File: src/rtl/mul24_pkg.sv
// ============================================================================
// Module : mul24_pkg
// Brief  : Shared types and sizing constants for the mul24_seq multiplier.
// Rev    : 1.0  initial release
// ============================================================================
`default_nettype none

package mul24_pkg;

  localparam int C_WIDTH          = 24;
  localparam int C_BITS_PER_CYCLE = 1;
  localparam int C_N              = C_WIDTH / C_BITS_PER_CYCLE;
  localparam int C_CNT_W          = $clog2(C_N + 1);

  typedef enum logic [0:0] {
    IDLE = 1'b0,
    BUSY = 1'b1
  } state_t;

  // Iteration counter width for an arbitrary WIDTH / BITS_PER_CYCLE pair.
  function automatic int cnt_width(input int width, input int bpc);
    return $clog2(width / bpc + 1);
  endfunction

endpackage

`default_nettype wire

File: src/rtl/mul24_seq_if.sv
// ============================================================================
// Module : mul24_seq_if
// Brief  : Start/ready handshake and operand/product bus of mul24_seq.
// Rev    : 1.0  initial release
// ============================================================================
`default_nettype none

interface mul24_seq_if
  import mul24_pkg::*;
#(
  parameter int WIDTH = C_WIDTH
);

  logic                 start;
  logic [WIDTH-1:0]     input0;
  logic [WIDTH-1:0]     input1;
  logic                 ready;
  logic [2*WIDTH-1:0]   output0;

  modport master (
    output start,
    output input0,
    output input1,
    input  ready,
    input  output0
  );

  modport slave (
    input  start,
    input  input0,
    input  input1,
    output ready,
    output output0
  );

endinterface

`default_nettype wire

File: src/rtl/mul24_step.sv
// ============================================================================
// Module : mul24_step
// Brief  : One shift-add iteration: acc + (mcand * digit) << (cnt * BPC).
// Rev    : 1.0  initial release
// ============================================================================
`default_nettype none

module mul24_step
  import mul24_pkg::*;
#(
  parameter int WIDTH          = C_WIDTH,
  parameter int BITS_PER_CYCLE = C_BITS_PER_CYCLE,
  parameter int CNT_W          = cnt_width(WIDTH, BITS_PER_CYCLE)
) (
  input  wire logic [2*WIDTH-1:0]        i_acc,
  input  wire logic [WIDTH-1:0]          i_mcand,
  input  wire logic [BITS_PER_CYCLE-1:0] i_digit,
  input  wire logic [CNT_W-1:0]          i_cnt,
  output logic      [2*WIDTH-1:0]        o_acc_next
);

  // Three extra bits cover the product of the counter with BITS_PER_CYCLE <= 4.
  localparam int C_SH_W = CNT_W + 3;

  logic [2*WIDTH-1:0] w_pp;
  logic [C_SH_W-1:0]  w_sh;

  always_comb begin
    w_pp       = {{WIDTH{1'b0}}, i_mcand} * {{(2*WIDTH-BITS_PER_CYCLE){1'b0}}, i_digit};
    w_sh       = C_SH_W'(i_cnt) * C_SH_W'(BITS_PER_CYCLE);
    o_acc_next = i_acc + (w_pp << w_sh);
  end

endmodule

`default_nettype wire

File: src/rtl/mul24_seq.sv
// ============================================================================
// Module : mul24_seq
// Brief  : Sequential unsigned WIDTH x WIDTH shift-add multiplier, start/ready.
//          Optional MUL24_EARLY_TERM_EN: finish once remaining multiplier is 0.
// Rev    : 1.0  initial release
// ============================================================================
`default_nettype none

module mul24_seq
  import mul24_pkg::*;
#(
  parameter int WIDTH          = C_WIDTH,
  parameter int BITS_PER_CYCLE = C_BITS_PER_CYCLE
) (
  input wire logic   clk,
  input wire logic   rst_n,
  mul24_seq_if.slave bus
);

  localparam int                 C_NITER = WIDTH / BITS_PER_CYCLE;
  localparam int                 C_CW    = cnt_width(WIDTH, BITS_PER_CYCLE);
  localparam logic [C_CW-1:0]    C_LAST  = C_CW'(C_NITER - 1);

  state_t             r_state;
  state_t             w_state_nxt;
  logic [WIDTH-1:0]   r_mcand;
  logic [WIDTH-1:0]   r_mplier;
  logic [2*WIDTH-1:0] r_acc;
  logic [2*WIDTH-1:0] w_acc_nxt;
  logic [2*WIDTH-1:0] r_out;
  logic [C_CW-1:0]    r_cnt;
  logic               r_ready;
  logic               w_load;
  logic               w_step;
  logic               w_done;

  mul24_step #(
    .WIDTH          (WIDTH),
    .BITS_PER_CYCLE (BITS_PER_CYCLE),
    .CNT_W          (C_CW)
  ) u_step (
    .i_acc      (r_acc),
    .i_mcand    (r_mcand),
    .i_digit    (r_mplier[BITS_PER_CYCLE-1:0]),
    .i_cnt      (r_cnt),
    .o_acc_next (w_acc_nxt)
  );

  always_ff @(posedge clk or negedge rst_n) begin
    if (!rst_n) r_state <= IDLE;
    else        r_state <= w_state_nxt;
  end

  always_comb begin
    w_state_nxt = r_state;
    case (r_state)
      IDLE:    if (bus.start) w_state_nxt = BUSY;
      BUSY:    if (w_done)    w_state_nxt = IDLE;
      default: w_state_nxt = IDLE;
    endcase
  end

`ifdef MUL24_EARLY_TERM_EN
  logic w_rest_zero;
  assign w_rest_zero = ((r_mplier >> BITS_PER_CYCLE) == '0);
`endif

  always_comb begin
    w_load = 1'b0;
    w_step = 1'b0;
    w_done = 1'b0;
    case (r_state)
      IDLE: w_load = bus.start;
      BUSY: begin
        w_step = 1'b1;
`ifdef MUL24_EARLY_TERM_EN
        w_done = (r_cnt == C_LAST) || w_rest_zero;
`else
        w_done = (r_cnt == C_LAST);
`endif
      end
      default: ;
    endcase
  end

  // The product register only moves on completion, so partial sums never leak out.
  always_ff @(posedge clk or negedge rst_n) begin
    if (!rst_n) begin
      r_mcand  <= '0;
      r_mplier <= '0;
      r_acc    <= '0;
      r_cnt    <= '0;
      r_out    <= '0;
      r_ready  <= 1'b0;
    end else begin
      r_ready <= w_done;
      if (w_load) begin
        r_mcand  <= bus.input0;
        r_mplier <= bus.input1;
        r_acc    <= '0;
        r_cnt    <= '0;
      end else if (w_step) begin
        r_acc    <= w_acc_nxt;
        r_mplier <= r_mplier >> BITS_PER_CYCLE;
        r_cnt    <= r_cnt + 1'b1;
      end
      if (w_done) r_out <= w_acc_nxt;
    end
  end

  assign bus.ready   = r_ready;
  assign bus.output0 = r_out;

endmodule

`default_nettype wire

File: src/flat_wrapper.sv
// flat-port wrapper written by rule: the top's interface ports become plain ports
module mul24_seq_flat import mul24_pkg::*;
#(
  parameter int WIDTH          = C_WIDTH,
  parameter int BITS_PER_CYCLE = C_BITS_PER_CYCLE
)
  (clk, rst_n, bus_start, bus_input0, bus_input1, bus_ready, bus_output0);
  mul24_seq_if #(.WIDTH(WIDTH)) bus_i ();
  input wire logic clk;
  input wire logic rst_n;
  input wire logic [$bits(bus_i.start)-1:0] bus_start;
  input wire logic [$bits(bus_i.input0)-1:0] bus_input0;
  input wire logic [$bits(bus_i.input1)-1:0] bus_input1;
  output wire logic [$bits(bus_i.ready)-1:0] bus_ready;
  output wire logic [$bits(bus_i.output0)-1:0] bus_output0;
  assign bus_i.start = bus_start;
  assign bus_i.input0 = bus_input0;
  assign bus_i.input1 = bus_input1;
  assign bus_ready = bus_i.ready;
  assign bus_output0 = bus_i.output0;
  mul24_seq #(.WIDTH(WIDTH), .BITS_PER_CYCLE(BITS_PER_CYCLE)) u_core (.clk(clk), .rst_n(rst_n), .bus(bus_i));
endmodule
File: config.mk
export PLATFORM = asap7
export DESIGN_NAME = mul24_seq_flat
export DESIGN_NICKNAME = d
export VERILOG_FILES = /design/src/rtl/mul24_pkg.sv /design/src/rtl/mul24_seq_if.sv /design/src/rtl/mul24_step.sv /design/src/rtl/mul24_seq.sv /design/src/flat_wrapper.sv
export SDC_FILE = /design/constraint.sdc
export NUM_CORES = 1
export LEC_CHECK = 0
export BUFFER_PORTS_ARGS = -buffer_cell BUFx4_ASAP7_75t_R
export CORE_UTILIZATION = 50
export CORNER = BC
export DETAILED_ROUTE_END_ITERATION = 6
export PLACE_DENSITY = 0.68
export SLEW_MARGIN = 20
export SYNTH_ARGS = -nofsm -noshare
export SYNTH_HDL_FRONTEND = slang
export SYNTH_SLANG_ARGS = --single-unit
File: constraint.sdc
# times in ps, capacitances in fF
create_clock -name clk -period 450 [get_ports clk]
set_input_delay 90 -clock clk [delete_from_list [all_inputs] [get_ports clk]]
set_output_delay 90 -clock clk [all_outputs]
set_load 5 [all_outputs]
==> impl_metrics.env, run 1 <==
export IMPL_status="completed"
export IMPL_drc_errors=0
export IMPL_htree_levels=4
export IMPL_slew_headroom=0.4349
export IMPL_worstPathRequired_ps=500
export IMPL_yosysWarnings=1
export IMPL_n_antenna_cell=0
export IMPL_drive_gt1_frac=0.3663
export IMPL_vias=14370
export IMPL_syn_to_final_growth_pct=12.10
export IMPL_synth_distinct_cells=55
export IMPL_die_area_um2=458.6
export IMPL_synth_area_um2=188.5
export IMPL_finalHoldViolCount=0
export IMPL_start_util=0.5072
export IMPL_synthCells=1422
export IMPL_skew_ps=5.560
export IMPL_synthArstFlopShare=1.000
export IMPL_wirelength_um=4387
export IMPL_fin_nets=1688
export IMPL_cp_end_kind="flip-flop"
export IMPL_critPathSlowestCell="DFFASRHQNx1"
export IMPL_cts_buffers=17
export IMPL_min_path_type="input port to asynchronous set/reset pin"
export IMPL_dieHeight_um=21.42
export IMPL_synth_top_flop_cell="DFFASRHQNx1"
export IMPL_firstDrtPassIters=5
export IMPL_cts_buffer_depth=2
export IMPL_cts_tree="done"
export IMPL_clk_latency_ps=67
export IMPL_cap_violations=0
export IMPL_layout_setup_ws_ps=10.10
export IMPL_grt_pass1_vias=12650
export IMPL_slew_violations=0
export IMPL_hpwl_um=3328
export IMPL_ys_ff_latch=151
export IMPL_holdWs_ps=33.80
export IMPL_numPortBuffers=99
export IMPL_clock_sinks=151
export IMPL_critPathArrivalTime_ps=490
export IMPL_syn_avg_cell_area_um2=0.1326
export IMPL_place_gp_congestion=0.5992
export IMPL_grt_overflow_total=0
export IMPL_critPathKind="flip-flop to flip-flop"
export IMPL_min_period_ps=439.9
export IMPL_grt_usage=0.1167
export IMPL_cp_max_fo=44
export IMPL_die_x_um=21.42
export IMPL_io_pins=100
export IMPL_cp_cell_sequence="BUFx6f, NOR2x2, BUFx6f, AND2x2, AOI221x1, OA21x2, AO32x2, XNOR2x2, OR4x1, NOR2x1, AND2x2, AOI211x1, OA31x2, OAI21x1, XNOR2x2, AO21x2"
export IMPL_post_place_ws_ps=8.378
export IMPL_tightest_slew_ps=180.8
export IMPL_ant_nets=0
export IMPL_core_um2=371.6
export IMPL_setup_viol=0
export IMPL_startpoint_type="flip-flop"
export IMPL_wl_per_cell_um=2.449
export IMPL_period_share=0.9776
export IMPL_viasPerCell=8.026
export IMPL_cts_hold_buffers=0
export IMPL_synth_seq_area_share=0.3037
export IMPL_clock_fmax_ghz=2.273
export IMPL_cpPeakStageDelay_ps=45
export IMPL_clk_pin_slew_worst_paths_ps=13
export IMPL_grt_max_degree=88
export IMPL_drt_iter0_markers=380
export IMPL_rows=71
export IMPL_grt_pass1_wl_um=6826
export IMPL_root_buffer="BUFx4"
final timing paths:
check	start	end	slack, ps	cells after the start
setup / recovery	u_core.r_mplier[0]	u_core.bus.output0[45]	10	16
hold / removal	rst_n	u_core.r_mcand[10]	34	1
setup reg to reg	u_core.r_mplier[0]	u_core.bus.output0[45]	10	16
hold reg to reg	u_core.r_mplier[4]	u_core.r_mplier[3]	36	1
max in group asynchronous	rst_n	u_core.bus.output0[36]	314	2
min in group clk	u_core.r_mplier[4]	u_core.r_mplier[3]	36	1
cells by family (layout without fill, tap and decap cells):
logic type | Yosys count | in the layout | share of synthesized area
other | 1 | 151 | 0.0002320
DFF | 151 | 151 | 0.3037
AOI/OAI and AO/OA | 483 | 483 | 0.3044
and+or+nand+nor | 462 | 462 | 0.2238
adders and majority gates | 36 | 36 | 0.02545
buffers and inverters | 201 | 278 | 0.06729
xor gates and xnor gates | 88 | 88 | 0.07510
area by class of cell:
class / instances / area [um2]
Tie cell: 151 / 6.605
Sequential cell: 151 / 57.24
Clock inverter: 11 / 1.443
Multi-Input combinational cell: 1069 / 118.6
Clock buffer: 21 / 4.184
Tap cell: 142 / 4.141
Timing Repair Buffer: 134 / 13.91
Inverter: 112 / 5.249
Fill cell: 2028 / 160.3
per-stage QoR:
step,instance area (um2),setup TNS [ps],instances,util
floorplan,195.1,0,1572,-
global placement,205.1,0,1755,0.5519
detailed placement,205.1,0,1755,0.5519
CTS,210.7,0,1787,0.5670
global route,211.3,-2.921,1791,0.5686
finish,211.3,0,1791,0.5686
registers in the layout, summed over array words and instances, names as in the netlist:
name / flops
u_core.bus.output0: 48
u_core.bus.ready: 1
u_core.r_acc: 48
u_core.r_cnt: 5
u_core.r_mcand: 24
u_core.r_mplier: 24
u_core.r_state: 1
per-layer routing:
metal,track usage,wire length (um),up-vias
M1,-,-,5315
M4,0.02653,419,87
M6,0,0,0
M3,0.2250,2117,951
M7,0,0,-
M5,0.02806,107,0
M2,0.2925,1743,8021
critical path: cells and delay by family (launching register included):
kind | cells | cell delay (ps)
AOI/OAI and AO/OA | 7 | 164
and+or+nand+nor | 5 | 103
xor gates and xnor gates | 2 | 51
DFF | 1 | 45
buffers and inverters | 2 | 43
repair_timing:
item / 4_1_cts / 5_1_grt
resized for setup: 0 / 1
setup endpoints to repair: 0 / 8
setup buffers: 0 / 3
placed cells by master (no fill, tap or decap), types with 11 or more instances in the layout:
cell | synthesis | final
OA211x2 | 53 | 53
XNOR2x2 | 60 | 60
BUFx10 | 0 | 16
OR2x2 | 34 | 34
OAI21x1 | 36 | 36
AO32x1 | 18 | 18
BUFx3 | 5 | 21
INVx1 | 110 | 109
OA21x2 | 79 | 79
AO221x1 | 37 | 37
NAND2x1 | 109 | 109
TIEHIx1 | 1 | 151
MAJx2 | 35 | 35
AO21x1 | 109 | 109
XOR2x2 | 25 | 25
AO22x1 | 12 | 12
OR3x1 | 51 | 50
BUFx6f | 8 | 13
AND3x1 | 56 | 56
AND4x1 | 11 | 11
AOI21x1 | 67 | 67
AND2x2 | 96 | 96
BUFx4 | 0 | 100
DFFASRHQNx1 | 151 | 151
NOR2x1 | 71 | 71
cell usage after synthesis (6+ instances only):
cell type / count / area share
DFFASRHQNx1: 151 / 0.30
INVx1: 110 / 0.026
AO21x1: 109 / 0.051
NAND2x1: 109 / 0.051
AND2x2: 96 / 0.045
OA21x2: 79 / 0.043
BUFx2: 71 / 0.027
NOR2x1: 71 / 0.033
AOI21x1: 67 / 0.041
XNOR2x2: 60 / 0.051
AND3x1: 56 / 0.026
OA211x2: 53 / 0.033
OR3x1: 51 / 0.024
AO221x1: 37 / 0.029
OAI21x1: 36 / 0.022
MAJx2: 35 / 0.024
OR2x2: 34 / 0.016
XOR2x2: 25 / 0.021
AO32x1: 18 / 0.011
AO22x1: 12 / 0.0084
AND4x1: 11 / 0.0060
OR4x1: 10 / 0.0054
AO31x2: 9 / 0.011
AOI221x1: 9 / 0.0097
NAND3x1: 9 / 0.0077
BUFx6f: 8 / 0.0062
OA22x2: 8 / 0.0062
AO21x2: 7 / 0.0038
AOI211x1: 7 / 0.0065
NOR3x1: 7 / 0.0060
AOI22x1: 6 / 0.0046
Power of run 1 is not shown: default switching activity piles up to over one toggle a cycle in this logic, so the estimate is an artifact.
==> run 2: changes to the inputs <==
Settings changed: PLACE_DENSITY 0.68 to 0.71.
Clock period 450 ps to 380 ps, I/O delays scaled along.
==> run 2 against run 1 <==
  * The flow now finishes with violations (negative setup slack)
  * Clock skew shrank 0.36 ps
  * Critical path depth increased by 1
  * Global-route usage increased by 0.59 points
  * First-iteration DRC count is 15% higher
  * Count of clock-buffer cells in the layout is 3 lower
  * Non-clock buffer count up 271
  * Sequential share of layout area fell by 2.9 points
  * Cell count rose by 15%
  * Hold slack lost 13 ps
  * Flip-flop and latch count unchanged
==> impl_metrics.env, run 2 (same netlist as run 1, synthesis figures left out) <==
export IMPL_status="complete, but fails checks"
export IMPL_failed_checks="negative setup slack"
export IMPL_viasPerCell=7.593
export IMPL_drc_errors=0
export IMPL_tightest_slew_ps=178.8
export IMPL_cts_hold_buffers=0
export IMPL_wirelength_um=4630
export IMPL_cts_buffer_depth=2
export IMPL_rows=71
export IMPL_ant_nets=0
export IMPL_place_gp_congestion=0.6148
export IMPL_mostFrequentLayoutCell="BUFx3"
export IMPL_m4_length_um=455
export IMPL_cp_end_kind="flip-flop"
export IMPL_worstPathRequired_ps=430
export IMPL_clk_pin_slew_worst_paths_ps=14
export IMPL_drive_gt1_frac=0.4659
export IMPL_firstDrtPassIters=4
export IMPL_skew_ps=5.195
export IMPL_grt_pass1_vias=14020
export IMPL_slew_headroom=0.4412
export IMPL_critPathKind="flip-flop to flip-flop"
export IMPL_wl_per_cell_um=2.244
export IMPL_rr_startpoint="u_core.r_cnt[0]"
export IMPL_layout_setup_ws_ps=-34.76
export IMPL_numPortBuffers=99
export IMPL_cts_buffers=17
export IMPL_rsz0062_at_grt="true"
export IMPL_min_period_ps=414.8
export IMPL_hpwl_um=3608
export IMPL_clock_fmax_ghz=2.411
export IMPL_setup_viol=53
export IMPL_vias=15670
export IMPL_startpoint_type="flip-flop"
export IMPL_slew_violations=0
export IMPL_finalHoldViolCount=0
export IMPL_syn_to_final_growth_pct=25.64
export IMPL_die_x_um=21.42
export IMPL_crit_path_start="u_core.r_cnt[0]"
export IMPL_core_um2=371.6
export IMPL_critPathArrivalTime_ps=465
export IMPL_grt_usage=0.1226
export IMPL_clk_latency_ps=67
export IMPL_drt_m2_wl_um=1713
export IMPL_grt_pass1_wl_um=7218
export IMPL_dieHeight_um=21.42
export IMPL_cap_violations=0
export IMPL_start_util=0.5072
export IMPL_worstRegToRegCells=17
export IMPL_n_antenna_cell=0
export IMPL_post_place_ws_ps=-33.10
export IMPL_final_cell_mix="BUFx3, DFFASRHQNx1, TIEHIx1, INVx1"
export IMPL_cp_max_fo=7
export IMPL_cts_tree="done"
export IMPL_grt_overflow_total=0
export IMPL_clock_sinks=151
export IMPL_top_layer_used="M5"
export IMPL_period_share=1.091
export IMPL_htree_levels=4
export IMPL_fin_nets=1960
export IMPL_io_pins=100
export IMPL_drt_iter0_markers=437
export IMPL_min_path_type="input port to asynchronous set/reset pin"
export IMPL_root_buffer="BUFx4"
export IMPL_die_area_um2=458.6
export IMPL_grt_max_degree=60
export IMPL_m3_length_um=2329
run 2: cell types whose count changed in the layout (fill, tap and decap cells not counted), sizes merged:
cell | before | now
BUF | 155 | 423
INV | 120 | 124
run 2: final cells by class:
cell class | instances | area (um2)
Multi-Input combinational cell | 1069 | 119.2
Tap cell | 142 | 4.141
Timing Repair inverter | 1 | 0.1021
Timing Repair Buffer | 405 | 38.90
Tie cell | 151 | 6.605
Fill cell | 2027 | 134.8
Sequential cell | 151 | 57.24
Clock inverter | 14 | 1.997
Clock buffer | 18 | 3.601
Inverter | 112 | 5.074
run 2: worst paths after layout:
check                                           to  slack (ps)
worst max-delay path              u_core.r_acc[42]         -35
worst min-delay path             u_core.r_mcand[6]          20
max in group asynchronous         u_core.bus.ready         265
min in group clk                u_core.r_mcand[14]          25
worst max register to register    u_core.r_acc[42]         -35
worst min register to register  u_core.r_mplier[8]          35
run 2: stage by stage:
step,hold slack (ps),area (um2),util,instances,setup TNS (ps)
final,20.49,236.8,0.6373,2063,-1002
after global routing,18.04,236.8,0.6373,2063,-1393
after CTS,18.38,236.3,0.6360,2060,-837.1
after detailed placement,37.60,228.1,0.6137,2008,-805.4
after global placement,37.41,228.1,0.6137,2008,-632.6
after floorplan,36.58,195.5,-,1572,-356.2
run 2: what timing repair did:
| item | in CTS | in global routing |
|---|---|---|
| gates resized for setup | 25 | 8 |
| endpoints found under the setup margin | 55 | 62 |
| setup buffers | 17 | 4 |
| gates cloned | 4 | 0 |
| pin swaps | 61 | 32 |
run 2: worst max-delay path, stage by stage (launching register included):
cell and delay [ps]:
DFFASRHQNx1 52, BUFx6f 23, INVx8 7, BUFx3 14
AOI21x1 19, AO22x1 28, BUFx3 16, NAND2x1 11
AND3x1 17, OR5x1 36, OR5x1 34, OR3x1 23
AO21x2 22, AO21x1 19, OA21x2 20, OA21x2 18
XOR2x2 21, OAI21x1 9
run 2: per-layer routing:
layer  up-vias  GRT usage
M7           -          0
M2        8674     0.2899
M3        1026     0.2493
M6           0          0
M1        5858          -
M5           0    0.03142
M4         107    0.02755
Power of run 2 is left out for the same reason.
==> run 3: changes to the inputs <==
Settings changed: PLACE_DENSITY 0.71 to 0.68.
Clock period 380 ps to 430 ps, I/O delays scaled along.
==> run 3 against run 2 <==
  * The flow now finishes without violations
  * First-iteration DRC count rose by 5.9%
  * Die area did not move
  * Largest cell class unchanged
  * Highest routed layer is now M6
  * Clock skew fell by 0.24 ps
  * Critical path type unchanged
==> impl_metrics.env, run 3 (same netlist as run 1, synthesis figures left out) <==
export IMPL_min_path_type="input port to asynchronous set/reset pin"
export IMPL_m3_length_um=2197
export IMPL_start_util=0.5072
export IMPL_hpwl_um=3399
export IMPL_htree_levels=4
export IMPL_crit_buf_inv=2
export IMPL_cp_max_fo=25
export IMPL_min_period_ps=422.0
export IMPL_path_delay_family="compound AO/OA/AOI/OAI gates"
export IMPL_drt_m2_wl_um=1780
export IMPL_multiInputGateArea_um2=119.0
export IMPL_firstDrtPassIters=4
export IMPL_m4_length_um=426
export IMPL_rr_startpoint="u_core.r_cnt[1]"
export IMPL_ant_nets=0
export IMPL_critPathSlowestCell="DFFASRHQNx1"
export IMPL_tightest_slew_ps=233.5
export IMPL_dieHeight_um=21.42
export IMPL_grt_max_degree=88
export IMPL_timing_rr_end="u_core.r_acc[44]"
export IMPL_vias=14620
export IMPL_io_pins=100
export IMPL_clk_latency_ps=67
export IMPL_nFillCells=2065
export IMPL_cts_hold_buffers=0
export IMPL_rrSetupSlack_ps=8
export IMPL_fin_nets=1744
export IMPL_cts_tree="done"
export IMPL_viasPerCell=7.917
export IMPL_finalHoldViolCount=0
export IMPL_die_area_um2=458.6
export IMPL_period_share=0.9813
export IMPL_drc_errors=0
export IMPL_cts_buffers=17
export IMPL_clock_fmax_ghz=2.370
export IMPL_layout_area_seq_um2=57.24
export IMPL_critPathKind="flip-flop to flip-flop"
export IMPL_grt_usage=0.1178
export IMPL_rsz0062_at_grt="true"
export IMPL_cpPeakStageDelay_ps=45
export IMPL_wirelength_um=4505
export IMPL_clk_pin_slew_worst_paths_ps=13
export IMPL_grt_pass1_vias=12790
export IMPL_drt_iter0_markers=463
export IMPL_slew_violations=0
export IMPL_drive_gt1_frac=0.3918
export IMPL_place_gp_congestion=0.6095
export IMPL_critPathArrivalTime_ps=482
export IMPL_cp_cell_sequence="INVx1, BUFx4f, OA211x2, OA211x2, OA211x2, AO31x2, OA211x2, AO21x1, AO21x1, AO221x1, AO21x2, AO221x1, AO221x1, XOR2x1, AO21x2"
export IMPL_numPortBuffers=99
export IMPL_worstRegToRegCells=15
export IMPL_cp_end_kind="flip-flop"
export IMPL_syn_to_final_growth_pct=15.22
export IMPL_path_common_cell="OA211x2"
export IMPL_grt_overflow_total=0
export IMPL_n_antenna_cell=0
export IMPL_cts_buffer_depth=2
export IMPL_startpoint_type="flip-flop"
export IMPL_die_x_um=21.42
export IMPL_worstPathRequired_ps=490
export IMPL_skew_ps=4.956
export IMPL_status="completed"
export IMPL_rows=71
export IMPL_grt_pass1_wl_um=6856
export IMPL_cap_violations=0
export IMPL_setup_viol=0
export IMPL_core_um2=371.6
export IMPL_setup_tns_ps=0
export IMPL_clock_sinks=151
export IMPL_root_buffer="BUFx4"
export IMPL_wl_per_cell_um=2.439
export IMPL_slew_headroom=0.2703
export IMPL_final_cell_mix="DFFASRHQNx1, TIEHIx1, INVx1, NAND2x1, AO21x1"
-- run 3: cell count changes in the layout (fill, tap and decap cells not counted), sizes merged --
cell | previous run | this run
INV | 124 | 121
BUF | 423 | 209
OA31 | 5 | 6
-- run 3: worst max-delay path by stage --
stage	cells past startpoint	startpoint	slack, ps	to
2_1_floorplan	17	u_core.r_cnt[3]	0.9	u_core.bus.output0[44]
3_3_place_gp	15	u_core.r_cnt[0]	4	u_core.bus.output0[45]
3_5_place_dp	15	u_core.r_mplier[0]	1	u_core.bus.output0[45]
4_1_cts	16	u_core.r_cnt[0]	0.007	u_core.bus.output0[45]
5_1_grt	16	u_core.r_cnt[0]	-4	u_core.r_acc[44]
6_report	15	u_core.r_cnt[1]	8	u_core.r_acc[44]
-- run 3: timing repair --
item                                    CTS  global route
cloned                                    0             3
setup buffers                             2            29
resized for setup                         2            20
endpoints found under the setup margin    8            20
pin swaps                                 2            36
-- run 3: area by class of cell --
class | count | area share
tap | 142 | 0.01906
clock buffer | 20 | 0.01846
sequential | 151 | 0.2635
clock inverter | 12 | 0.008727
tie | 151 | 0.03041
timing repair buffer | 189 | 0.08874
inverter | 112 | 0.02323
multi-input combinational | 1070 | 0.5478
-- run 3: per-layer routing --
metal | GRT usage | part of all wire | up-vias
M4 | 0.02738 | 0.095 | 112
M7 | 0 | 0 | -
M1 | - | - | 5430
M5 | 0.02638 | 0.022 | 2
M2 | 0.2904 | 0.40 | 8173
M3 | 0.2320 | 0.49 | 905
M6 | 0 | 0.00022 | 0
-- run 3: stage by stage --
step | util | instances | setup WS, ps | area, um2 | hold slack [ps]
after global placement | 0.5580 | 1781 | 3.509 | 207.4 | 37.65
final | 0.5844 | 1847 | 8.022 | 217.2 | 25.70
after CTS | 0.5744 | 1815 | 0.007105 | 213.5 | 27.52
after detailed placement | 0.5580 | 1781 | 1.000 | 207.4 | 37.73
after floorplan | - | 1572 | 0.9483 | 195.1 | 36.58
after global routing | 0.5844 | 1847 | -3.898 | 217.2 | 24.32
Power of run 3 is left out for the same reason.
